File: src/rtl/flop_dp_pkg.sv
// Shared types and defaults for the two-phase master/slave flop model.
// The phase bundle plus the overlap and complement rules used by the checker.
package flop_dp_pkg;

    typedef struct packed {
        logic ph1;
        logic ph1b;
        logic ph2;
        logic ph2b;
    } phase_t;

    localparam logic DEFAULT_RESET_VAL       = 1'b0;
    localparam bit   DEFAULT_FLOW_ON_OVERLAP = 1'b1;

    function automatic logic phase_overlap(phase_t p);
        return p.ph1 & p.ph2;
    endfunction

    // A complement rail equal to its true phase means the pair is broken.
    function automatic logic phase_compl_bad(phase_t p);
        return (p.ph1b == p.ph1) | (p.ph2b == p.ph2);
    endfunction

endpackage

File: src/rtl/flop_dp_1p5x_if.sv
// Data, phase rails and status outputs of the two-phase flop.
// The master modport drives data and phases; the slave modport is the flop itself.
interface flop_dp_1p5x_if;
    logic d;
    logic ph1;
    logic ph1b;
    logic ph2;
    logic ph2b;
    logic q;
    logic master_q;
    logic overlap_err;
    logic compl_err;

    modport master (
        output d, ph1, ph1b, ph2, ph2b,
        input  q, master_q, overlap_err, compl_err
    );

    modport slave (
        input  d, ph1, ph1b, ph2, ph2b,
        output q, master_q, overlap_err, compl_err
    );
endinterface

File: src/rtl/dp_latch_cell.sv
// One enable-gated state bit with synchronous reset.
// Used twice, once as the master latch and once as the slave latch.
module dp_latch_cell #(
    parameter logic RESET_VAL = 1'b0
) (
    input  logic clk,
    input  logic reset,
    input  logic en,
    input  logic d,
    output logic q
);

    logic state_d;
    logic state_q;

    always_comb begin
        state_d = state_q;
        if (en) begin
            state_d = d;
        end
    end

    always_ff @(posedge clk) begin
        if (reset) begin
            state_q <= RESET_VAL;
        end else begin
            state_q <= state_d;
        end
    end

    assign q = state_q;

endmodule

File: src/rtl/flop_dp_1p5x.sv
// Cycle-based stand-in for a dual-latch master/slave cell clocked by ph2/ph1.
// Phase rails are sampled on clk; overlap and broken complements raise sticky flags.
module flop_dp_1p5x
    import flop_dp_pkg::*;
#(
    parameter logic RESET_VAL       = DEFAULT_RESET_VAL,
    parameter bit   FLOW_ON_OVERLAP = DEFAULT_FLOW_ON_OVERLAP
) (
    input logic            clk,
    input logic            reset,
    flop_dp_1p5x_if.slave  bus
);

    phase_t ph;
    logic   master_st;
    logic   slave_st;
    logic   slave_din;
    logic   overlap_err_d;
    logic   overlap_err_q;
    logic   compl_err_d;
    logic   compl_err_q;

    assign ph = {bus.ph1, bus.ph1b, bus.ph2, bus.ph2b};

    // During overlap the slave either sees d flowing through the open master
    // or the master's value from before this edge.
    always_comb begin
        slave_din = master_st;
        if (ph.ph2 && FLOW_ON_OVERLAP) begin
            slave_din = bus.d;
        end
    end

    dp_latch_cell #(.RESET_VAL(RESET_VAL)) u_master (
        .clk   (clk),
        .reset (reset),
        .en    (ph.ph2),
        .d     (bus.d),
        .q     (master_st)
    );

    dp_latch_cell #(.RESET_VAL(RESET_VAL)) u_slave (
        .clk   (clk),
        .reset (reset),
        .en    (ph.ph1),
        .d     (slave_din),
        .q     (slave_st)
    );

    always_comb begin
        overlap_err_d = overlap_err_q | phase_overlap(ph);
        compl_err_d   = compl_err_q | phase_compl_bad(ph);
    end

    always_ff @(posedge clk) begin
        if (reset) begin
            overlap_err_q <= 1'b0;
            compl_err_q   <= 1'b0;
        end else begin
            overlap_err_q <= overlap_err_d;
            compl_err_q   <= compl_err_d;
        end
    end

    assign bus.q           = slave_st;
    assign bus.master_q    = master_st;
    assign bus.overlap_err = overlap_err_q;
    assign bus.compl_err   = compl_err_q;

endmodule

File: src/flat_wrapper.sv
// flat-port wrapper written by rule: the top's interface ports become plain ports
module flop_dp_1p5x_flat import flop_dp_pkg::*;
#(
    parameter logic RESET_VAL       = DEFAULT_RESET_VAL,
    parameter bit   FLOW_ON_OVERLAP = DEFAULT_FLOW_ON_OVERLAP
)
  (clk, reset, bus_d, bus_ph1, bus_ph1b, bus_ph2, bus_ph2b, bus_q, bus_master_q, bus_overlap_err, bus_compl_err);
  flop_dp_1p5x_if bus_i ();
  input logic clk;
  input logic reset;
  input wire logic [$bits(bus_i.d)-1:0] bus_d;
  input wire logic [$bits(bus_i.ph1)-1:0] bus_ph1;
  input wire logic [$bits(bus_i.ph1b)-1:0] bus_ph1b;
  input wire logic [$bits(bus_i.ph2)-1:0] bus_ph2;
  input wire logic [$bits(bus_i.ph2b)-1:0] bus_ph2b;
  output wire logic [$bits(bus_i.q)-1:0] bus_q;
  output wire logic [$bits(bus_i.master_q)-1:0] bus_master_q;
  output wire logic [$bits(bus_i.overlap_err)-1:0] bus_overlap_err;
  output wire logic [$bits(bus_i.compl_err)-1:0] bus_compl_err;
  assign bus_i.d = bus_d;
  assign bus_i.ph1 = bus_ph1;
  assign bus_i.ph1b = bus_ph1b;
  assign bus_i.ph2 = bus_ph2;
  assign bus_i.ph2b = bus_ph2b;
  assign bus_q = bus_i.q;
  assign bus_master_q = bus_i.master_q;
  assign bus_overlap_err = bus_i.overlap_err;
  assign bus_compl_err = bus_i.compl_err;
  flop_dp_1p5x #(.RESET_VAL(RESET_VAL), .FLOW_ON_OVERLAP(FLOW_ON_OVERLAP)) u_core (.clk(clk), .reset(reset), .bus(bus_i));
endmodule
File: config.mk
export PLATFORM = asap7
export DESIGN_NAME = flop_dp_1p5x_flat
export DESIGN_NICKNAME = d
export VERILOG_FILES = /design/src/rtl/flop_dp_pkg.sv /design/src/rtl/flop_dp_1p5x_if.sv /design/src/rtl/dp_latch_cell.sv /design/src/rtl/flop_dp_1p5x.sv /design/src/flat_wrapper.sv
export SDC_FILE = /design/constraint.sdc
export NUM_CORES = 1
export LEC_CHECK = 0
export ABC_CLOCK_PERIOD_IN_PS = 135
export BUFFER_PORTS_ARGS = -buffer_cell BUFx2_ASAP7_75t_R
export CAP_MARGIN = 10
export CORE_AREA = 3 3 7.1 7.3
export CORNER = TC
export DETAILED_ROUTE_END_ITERATION = 10
export DIE_AREA = 0 0 10.1 10.3
export PLACE_DENSITY_LB_ADDON = 0.15
export SETUP_SLACK_MARGIN = 40.0
export SYNTH_ARGS = -nofsm -noshare
export SYNTH_HDL_FRONTEND = slang
export SYNTH_SLANG_ARGS = --single-unit
export TNS_END_PERCENT = 20
File: constraint.sdc
# times in ps, capacitances in fF
create_clock -name clk -period 135 [get_ports clk]
set_input_delay 27 -clock clk [delete_from_list [all_inputs] [get_ports clk]]
set_output_delay 27 -clock clk [all_outputs]
set_load 2 [all_outputs]
# Word level (Yosys, flattened, before mapping)
# Cells that the tools add are included.
# totals
out_inout_bits,4
elab_cells,11
inputBits,7
ff_bits,4
# op_classes
mux,1
eq_ne,2
n_bitwise,4
# ops
op,n
$or 1x1->1,3
$eq 1x1->1,2
$and 1x1->1,1
$mux 1,1

# Depth between registers and ports, before layout
# Gate-level depths: netlist of run 1.
# logic_depth
depth_word,3
ltp_mapped,3
depth_no_buf,3

# Cells and area by module
# Synthesis of run 1 repeated with hierarchy kept, for this count alone.
# hier_totals
cells_unflattened,23
area_unflattened_um2,2.960
# by_module_without_submodules
module,instances,seq_area_each_um2,area_per_inst_um2,cells_each
flop_dp_1p5x,1,0.583,1.706,13
dp_latch_cell,2,0.292,0.627,5

# Worst setup path before layout of run 1
# OpenSTA, ideal clock, no wires.
# synth_timing
kind,flip-flop to flip-flop
startpoint,register u_core.u_master.state_q (netlist: u_core.u_master.q)
endpoint,register u_core.u_slave.state_q (netlist: u_core.u_slave.q)
period_less_slack_ps,108.8
arrival_time_ps,88.3
required_time_ps,114.4
stages_incl_launch_ff,3
slack_ps,26.2
cell_sequence,DFFHQNx1 > OA21x2 > AOI21x1
# synth_via
elab_chain_cells,1
# synth_lines
element,line_no,text
from (decl),dp_latch_cell.sv:14,logic state_q;
from (signal assigned),dp_latch_cell.sv:27,state_q <= state_d;
$mux 1,-,
to (signal assigned),dp_latch_cell.sv:27,
to (decl),dp_latch_cell.sv:14,
# No other way between the ends.
# A chain may end at the register's enable or synchronous reset.

# Worst setup path after layout of run 1
# layout_timing
startpoint,register u_core.overlap_err_q (netlist: u_core.bus.overlap_err)
endpoint,output bus_overlap_err
# layout_lines
element,line_no,text
from (decl),flop_dp_1p5x.sv:19,logic overlap_err_q;
from (signal assigned),flop_dp_1p5x.sv:60,overlap_err_q <= overlap_err_d;
to (decl),flat_wrapper.sv:18,output wire logic [$bits(bus_i.overlap_err)-1:0] bus_overlap_err;
# No word-level cell between the ends.

==> results of run 1 <==
-- worst max-delay path: cells and delay by family, from the launching register on --
kind                   cells  cell delay (ps)
buffers and inverters      2               32
flip-flops                 1               52
-- registers in the layout (all words and copies together), names as in the netlist --
register                cells
u_core.bus.compl_err        1
u_core.u_slave.q            1
u_core.u_master.q           1
u_core.bus.overlap_err      1
-- cell families (layout without fill, tap and decap cells) --
group	after synthesis	count (layout)	synth area share, %
AO/OA/AOI/OAI	4	4	15.8
XOR/XNOR	2	2	13.1
buffers and inverters	5	19	8.20
flip-flops	4	4	43.7
AND/OR/NAND/NOR	5	5	19.1
-- through the flow --
step / instances / cell area [um^2]
3_3_place_gp: 60 / 4.27
5_1_grt: 64 / 4.64
2_1_floorplan: 20 / 2.67
6_report: 64 / 4.64
3_5_place_dp: 60 / 4.27
4_1_cts: 64 / 4.64
-- per-layer routing --
layer / wire (um) / share of wire (%) / track usage, %
M2: 24 / 34 / 1.57
M4: 7 / 9.9 / 0.982
M3: 26 / 37 / 1.36
M5: 13 / 18 / 1.29
M7: 0 / 0 / 0
M6: 0 / 0 / 0
-- what timing repair did --
item	CTS	global route
hold endpoints to repair	0	0
pin swaps	1	1
setup endpoints to repair	7	8
hold buffers	0	0
setup buffers	1	0
gates resized for setup	4	0
-- synthesized netlist by cell type (all sizes together) --
| cell type | number | area, um^2 |
|---|---|---|
| AND3 | 1 | 0.102 |
| AO21 | 1 | 0.0875 |
| AOI21 | 2 | 0.233 |
| DFFHQN | 4 | 1.17 |
| INV | 5 | 0.219 |
| NAND2 | 2 | 0.175 |
| NOR2 | 2 | 0.233 |
| OA21 | 1 | 0.102 |
| XOR2 | 2 | 0.350 |
-- where the power goes --
group | internal, mW | switching [mW] | total [mW] | leakage, nW
Clock | 0.0223 | 0.0139 | 0.0362 | 0.205
Sequential | 0.0380 | 0.00128 | 0.0393 | 0.908
Combinational | 0.0108 | 0.00943 | 0.0202 | 2.15
Total | 0.0711 | 0.0246 | 0.0957 | 3.26
-- layout make-up --
| type | instances | share of cell area, % |
|---|---|---|
| inverters | 5 | 4.72 |
| flip-flops and latches | 4 | 25.2 |
| multi-input cells | 11 | 27.7 |
| well taps | 30 | 18.9 |
| repair buffers | 11 | 18.9 |
| clock buffers | 3 | 4.72 |
-- final timing paths --
check | startpoint | slack [ps] | end
max | u_core.bus.overlap_err$_SDFF_PP0_ | -10 | bus_overlap_err
max reg2reg | u_core.u_master.q$_SDFF_PP0_ | 27 | u_core.u_slave.q$_SDFFE_PP0P_
min reg2reg | u_core.bus.overlap_err$_SDFF_PP0_ | 67 | u_core.bus.overlap_err$_SDFF_PP0_
min | reset | 12 | u_core.bus.overlap_err$_SDFF_PP0_
==> results.yml, run 1 <==
status:
  status: "finished, violations left"
  violations: "setup timing"
drt:
  routed_wl_um: 71
  vias_per_cell: 3.30
  initialDrtViolationCount: 0
  routedWlPerCell_um: 1.11
  ant_nets: 0
  num_vias: 211
  drc_errors: 0
  drtPass1Iterations: 1
hold_path:
  hold_class: "in2reg"
  holdPathStages: 2
sta:
  max_slew_margin_pct: 91.9
  finalHoldViolations: 0
  hold_ws_ps: 12.1
  slew_violations: 0
  postLayoutSetupSlackWorst_ps: -10.1
  finalSetupViolations: 4
  rsz0062_at_grt: "yes"
  timing.fmax_mhz: 6890
  period_needed_ps: 145
  totalNegativeSetupSlack_ps: -38.1
  fin_skew_ps: 0.0120
  worst_slew_pin_slew_ps: 26.0
  fin_crit_sh_pct: 107
layout:
  multi_input_area_um2: 1.28
  final_common_cell: "BUFx2"
  fillers: 89
  drive_above_1_share_pct: 50.0
  layout_common_cells: "BUFx2, INVx1, BUFx3"
  final_nets: 43
  area_growth_pct: 73.8
  seqCellArea_um2: 1.17
  fin_util_pct: 28.3
  antenna_cells: 0
clocking:
  cts.sinks: 4
  cts_root_buf: "BUFx2"
  htreeDepth: 1
  cts_max_path_buffers: 2
  clk_pin_slew_ps: 10
  cts_tree: "built"
  clk_latency_ps: 34
  cts_inserted_buffers: 3
setup_path:
  crit_path_start_kind: "flip-flop"
  worst_path_largest_cell_delay_ps: 52
  reg2reg_depth: 2
  worstPathMaxFanout: 2
  worstSetupPathType: "reg2out"
  cpMaxStageDelayCell: "DFFHQNx1"
  cp_data_arrival_time_ps: 118
  crit_chain: "INVx1 -> BUFx3"
  crit_path_end_kind: "output pin"
  cp.required_ps: 108
floorplan:
  fp-row-count: 15
  dieHeight_um: 10.3
  die_area_um2: 104
  core_region_area_um2: 16.4
  dieWidth_um: 10.1
  pin_count: 11
  start_util_pct: 16.3
synth:
  synth-seq-area-share_pct: 43.7
  yosysUniqueCellTypes: 10
  netlist_area_um2: 2.67
  ys_ff_latch: 4
  syn_inst: 20
  syn_nets: 27
  yosys_warnings: 1
  synth.avg_cell_area_um2: 0.133
grt:
  grt_pass1_vias: 226
  grt_pass1_wl_um: 115
  grt_usage_pct: 1.01
  grt_max_degree: 5
  grt-ovfl-total: 0
flow_run:
  drv_cap: 0
placement:
  io_buffer_count: 10
  dp_hpwl_um: 66.6
  dp_slack_ps: 7.84
  gp_congestion: 0.430
pwr:
  p_leak_nw: 3.26
  power_per_cell_area_mw_per_mm2: 20600
  totalPowerFinal_mw: 0.0957
  peakVddDrop_v: 0.00284
(Power assumes the default switching activity.)
==> inputs of run 2 (changes only) <==
--- a/config.mk
+++ b/config.mk
@@ -12,7 +12,7 @@
 export CORNER = TC
 export DETAILED_ROUTE_END_ITERATION = 10
 export DIE_AREA = 0 0 10.1 10.3
-export PLACE_DENSITY_LB_ADDON = 0.15
+export PLACE_DENSITY = 0.42
 export SETUP_SLACK_MARGIN = 40.0
 export SYNTH_ARGS = -nofsm -noshare
 export SYNTH_HDL_FRONTEND = slang
==> run 2 against run 1 <==
The flow still finishes with violations (setup timing). Global-route usage is 0.11 points lower. First-iteration DRC count unchanged. Flip-flop and latch count unchanged. Critical path depth did not move. Register-to-register slack about the same. Non-clock buffer count stayed put. Die area stayed put. Largest power group unchanged. Routed wire length decreased by 4.2%.
==> results.yml, run 2 (synthesis gave the netlist of run 1 again) <==
status:
  status: "finished, violations left"
  violations: "setup timing"
drt:
  vias_per_cell: 3.23
  num_vias: 207
  routed_wl_um: 68
  drtPass1Iterations: 1
  drc_errors: 0
  ant_nets: 0
  routedWlPerCell_um: 1.06
  initialDrtViolationCount: 0
sta:
  fin_skew_ps: 0.698
  timing.fmax_mhz: 6900
  finalHoldViolations: 0
  period_needed_ps: 145
  slew_violations: 0
  finalSetupViolations: 4
  postLayoutSetupSlackWorst_ps: -10.0
  worst_slew_pin_slew_ps: 25.9
  rsz0062_at_grt: "yes"
  fin_crit_sh_pct: 107
  max_slew_margin_pct: 91.9
layout:
  multi_input_area_um2: 1.28
  final_common_cell: "BUFx2"
  final_nets: 43
  fillers: 89
  drive_above_1_share_pct: 50.0
  area_growth_pct: 73.8
  seqCellArea_um2: 1.17
  fin_util_pct: 28.3
  layout_common_cells: "BUFx2, INVx1, BUFx3"
  antenna_cells: 0
setup_path:
  worst_path_largest_cell_delay_ps: 52
  cp.required_ps: 108
  cpMaxStageDelayCell: "DFFHQNx1"
  worstPathMaxFanout: 2
  crit_chain: "INVx1 -> BUFx3"
  crit_path_start_kind: "flip-flop"
  worstSetupPathType: "reg2out"
  cp_data_arrival_time_ps: 118
  crit_path_end_kind: "output pin"
pwr:
  p_int_mw: 0.0711
  p_comb_share_pct: 21.2
  power_per_cell_area_mw_per_mm2: 20600
  p_leak_nw: 3.26
  peakVddDrop_v: 0.00352
  switching_power_mw: 0.0242
  switching_share_pct: 25.4
  pwr-share-clk_pct: 37.6
  p_seq_share_pct: 41.2
hold_path:
  hold_class: "in2reg"
floorplan:
  dieWidth_um: 10.1
  fp-row-count: 15
  dieHeight_um: 10.3
  die_area_um2: 104
  pin_count: 11
  start_util_pct: 16.3
  core_region_area_um2: 16.4
grt:
  grt-ovfl-total: 0
  grt_pass1_wl_um: 98
  grt_max_degree: 5
  grt_usage_pct: 0.902
  grt_pass1_vias: 214
placement:
  dp_slack_ps: 7.52
  io_buffer_count: 10
  dp_hpwl_um: 62.8
  gp_congestion: 0.430
flow_run:
  drv_cap: 0
clocking:
  cts_inserted_buffers: 3
  cts_root_buf: "BUFx2"
  cts_max_path_buffers: 2
  htreeDepth: 1
  cts.sinks: 4
  cts_tree: "built"
  hold_buffers: 0
  clk_latency_ps: 34
  clk_pin_slew_ps: 10
-- run 2: worst max-delay path, delay by kind of cell (launching register included) --
family                 cells  cell delay (ps)
buffers and inverters      2               32
DFF                        1               51
-- run 2: per-layer routing --
| layer | GRT usage (%) | share of wire [%] | vias to the layer above | routed length [um] |
|---|---|---|---|---|
| M7 | 0 | 0 | - | 0 |
| M6 | 0 | 0 | 0 | 0 |
| M5 | 2.05 | 26 | 2 | 18 |
| M4 | 0.589 | 16 | 18 | 11 |
| M3 | 1.05 | 31 | 14 | 21 |
| M2 | 1.04 | 24 | 88 | 16 |
| M1 | - | - | 85 | - |
-- run 2: repair_timing --
item	in CTS	in global routing
pin swaps	1	0
endpoints found under the hold margin	0	0
endpoints found under the setup margin	7	8
resized for setup	4	0
setup buffers	1	0
-- run 2: power by group through the flow --
| stage | registers, mW | logic (mW) | clock network, mW |
|---|---|---|---|
| floorplan | 0.0400 | 0.00976 | 0 |
| global placement | 0.0401 | 0.0186 | 0 |
| detailed placement | 0.0402 | 0.0187 | 0 |
| CTS | 0.0393 | 0.0207 | 0.0366 |
| global route | 0.0394 | 0.0214 | 0.0391 |
| finish | 0.0393 | 0.0202 | 0.0358 |
-- run 2: final timing paths --
check / from / end / slack, ps / cells after the start
max: u_core.u_slave.q$_SDFFE_PP0P_ / bus_q / -10 / 2
min: reset / u_core.bus.overlap_err$_SDFF_PP0_ / 12 / 2
max reg2reg: u_core.u_master.q$_SDFF_PP0_ / u_core.u_slave.q$_SDFFE_PP0P_ / 27 / 2
min reg2reg: u_core.bus.overlap_err$_SDFF_PP0_ / u_core.bus.overlap_err$_SDFF_PP0_ / 67 / 2
-- run 2: area by class of cell --
| cell class | count | area share, % |
|---|---|---|
| inverters | 5 | 4.72 |
| clock buffers | 3 | 4.72 |
| multi-input cells | 11 | 27.7 |
| well taps | 30 | 18.9 |
| repair buffers | 11 | 18.9 |
| flip-flops and latches | 4 | 25.2 |
-- run 2: through the flow --
stage	power (mW)	hold slack (ps)	TNS (ps)	std cells	cell area, um^2
2_1_floorplan	0.0497	21.7	0	20	2.67
3_5_place_dp	0.0589	49.1	0	60	4.27
5_1_grt	0.0999	11.8	-59.9	64	4.64
3_3_place_gp	0.0587	49.2	0	60	4.27
4_1_cts	0.0966	11.9	-42.8	64	4.64
6_report	0.0953	12.0	-37.1	64	4.64
==> inputs of run 3 (changes only) <==
--- a/config.mk
+++ b/config.mk
@@ -5,7 +5,7 @@
 export SDC_FILE = /design/constraint.sdc
 export NUM_CORES = 1
 export LEC_CHECK = 0
-export ABC_CLOCK_PERIOD_IN_PS = 135
+export ABC_CLOCK_PERIOD_IN_PS = 180
 export BUFFER_PORTS_ARGS = -buffer_cell BUFx2_ASAP7_75t_R
 export CAP_MARGIN = 10
 export CORE_AREA = 3 3 7.1 7.3
==> constraint.sdc (replaced) <==
# times in ps, capacitances in fF
create_clock -name clk -period 180 [get_ports clk]
set_input_delay 36 -clock clk [delete_from_list [all_inputs] [get_ports clk]]
set_output_delay 36 -clock clk [all_outputs]
set_load 2 [all_outputs]
==> run 3 against run 2 <==
The run now ends clean. Non-clock buffer count did not move. Setup slack improved by 36 ps. Largest power group unchanged. Final area did not move. Cell count did not move. Core utilization did not move. Register-to-register slack improved by 46 ps. Routed wire length did not move. First-iteration DRC count did not move. Global-route usage barely moved. Combinational power fell by 25%.
==> results.yml, run 3 (synthesis gave the netlist of run 1 again) <==
clocking:
  cts_max_path_buffers: 2
  cts_tree: "built"
  cts.sinks: 4
  clk_latency_ps: 34
  htreeDepth: 1
  cts_root_buf: "BUFx2"
  clk_pin_slew_ps: 10
  cts_inserted_buffers: 3
sta:
  max_slew_margin_pct: 92.0
  finalSetupViolations: 0
  slew_violations: 0
  fin_skew_ps: 0.533
  rsz0062_at_grt: "yes"
  hold_ws_ps: 21.8
  period_needed_ps: 154
  fin_crit_sh_pct: 85.6
  finalHoldViolations: 0
  totalNegativeSetupSlack_ps: 0
  timing.fmax_mhz: 6490
  worst_slew_pin_slew_ps: 25.7
grt:
  grt_usage_pct: 0.909
  grt_pass1_wl_um: 103
  grt_pass1_vias: 227
  grt-ovfl-total: 0
  grt_max_degree: 5
floorplan:
  start_util_pct: 16.3
  fp-row-count: 15
  core_region_area_um2: 16.4
  dieWidth_um: 10.1
  dieHeight_um: 10.3
  pin_count: 11
  die_area_um2: 104
setup_path:
  worstPathMaxFanout: 2
  cp_data_arrival_time_ps: 118
  cpMaxStageDelayCell: "DFFHQNx1"
  reg2reg_slack_ps: 74
  crit_path_end_kind: "output pin"
  worstSetupPathType: "reg2out"
  crit_path_start_kind: "flip-flop"
  crit_chain: "INVx1 -> BUFx3"
  worst_path_largest_cell_delay_ps: 51
  cp.required_ps: 144
pwr:
  switching_share_pct: 25.2
  pwr-share-clk_pct: 37.4
  peakVddDrop_v: 0.00251
  power_per_cell_area_mw_per_mm2: 15400
  p_int_mw: 0.0533
  p_leak_nw: 3.26
  totalPowerFinal_mw: 0.0713
  p_seq_share_pct: 41.4
  switching_power_mw: 0.0179
  p_comb_share_pct: 21.2
layout:
  fin_area_um2: 4.64
  drive_above_1_share_pct: 50.0
  final_nets: 43
  fillers: 86
  final_common_cell: "BUFx2"
  fin_util_pct: 28.3
  multi_input_area_um2: 1.28
  antenna_cells: 0
  seqCellArea_um2: 1.17
  area_growth_pct: 73.8
  layout_common_cells: "BUFx2, INVx1, BUFx3"
drt:
  vias_per_cell: 3.13
  ant_nets: 0
  drtPass1Iterations: 1
  routedWlPerCell_um: 1.06
  routed_wl_um: 68
  initialDrtViolationCount: 0
  num_vias: 200
  drc_errors: 0
placement:
  dp_hpwl_um: 63.9
  io_buffer_count: 10
  gp_congestion: 0.430
  placedInstanceArea_um2: 4.27
flow_run:
  drv_cap: 0
status:
  status: "finished clean"
hold_path:
  hold_class: "in2reg"
## run 3: cell type report
| type | count | share of cell area, % |
|---|---|---|
| multi-input combinational | 11 | 27.7 |
| sequential | 4 | 25.2 |
| timing repair buffer | 11 | 18.9 |
| tap | 30 | 18.9 |
| clock buffer | 3 | 4.72 |
| inverter | 5 | 4.72 |
## run 3: through the flow
step | instances | worst slack, ps
after floorplan | 20 | 71.2
after global placement | 60 | 45.0
after detailed placement | 60 | 44.1
after CTS | 64 | 25.0
after global routing | 64 | 20.1
final | 64 | 25.9
## run 3: routing by layer
layer	wire, um	global-route usage [%]	share of wire [%]	vias to the layer above
M2	19	1.24	28	88
M1	-	-	-	86
M6	0	0	0	0
M3	26	1.25	38	13
M7	0	0	0	-
M5	14	1.79	21	0
M4	8	0.393	12	13
## run 3: final timing paths
check | start | end | cells after the start
setup / recovery | u_core.u_slave.q$_SDFFE_PP0P_ | bus_q | 2
hold / removal | reset | u_core.bus.overlap_err$_SDFF_PP0_ | 2
setup reg to reg | u_core.u_master.q$_SDFF_PP0_ | u_core.u_slave.q$_SDFFE_PP0P_ | 2
hold reg to reg | u_core.u_slave.q$_SDFFE_PP0P_ | u_core.u_slave.q$_SDFFE_PP0P_ | 2
## run 3: timing repair
item	in CTS	in global routing
hold endpoints to repair	0	0
setup buffers	1	0
hold buffers	0	0
gates resized for setup	4	0
setup endpoints to repair	4	4
## run 3: power groups by stage
stage	sequential, mW	clock (mW)	combinational, mW
final	0.0295	0.0267	0.0151
after detailed placement	0.0301	0	0.0140
after global routing	0.0296	0.0281	0.0161
after CTS	0.0295	0.0272	0.0156
after floorplan	0.0300	0	0.00732
after global placement	0.0301	0	0.0140
## run 3: critical path, delay by kind of cell, from the launching register on
kind / cells / cell delay, ps
DFF: 1 / 51
buffers and inverters: 2 / 32
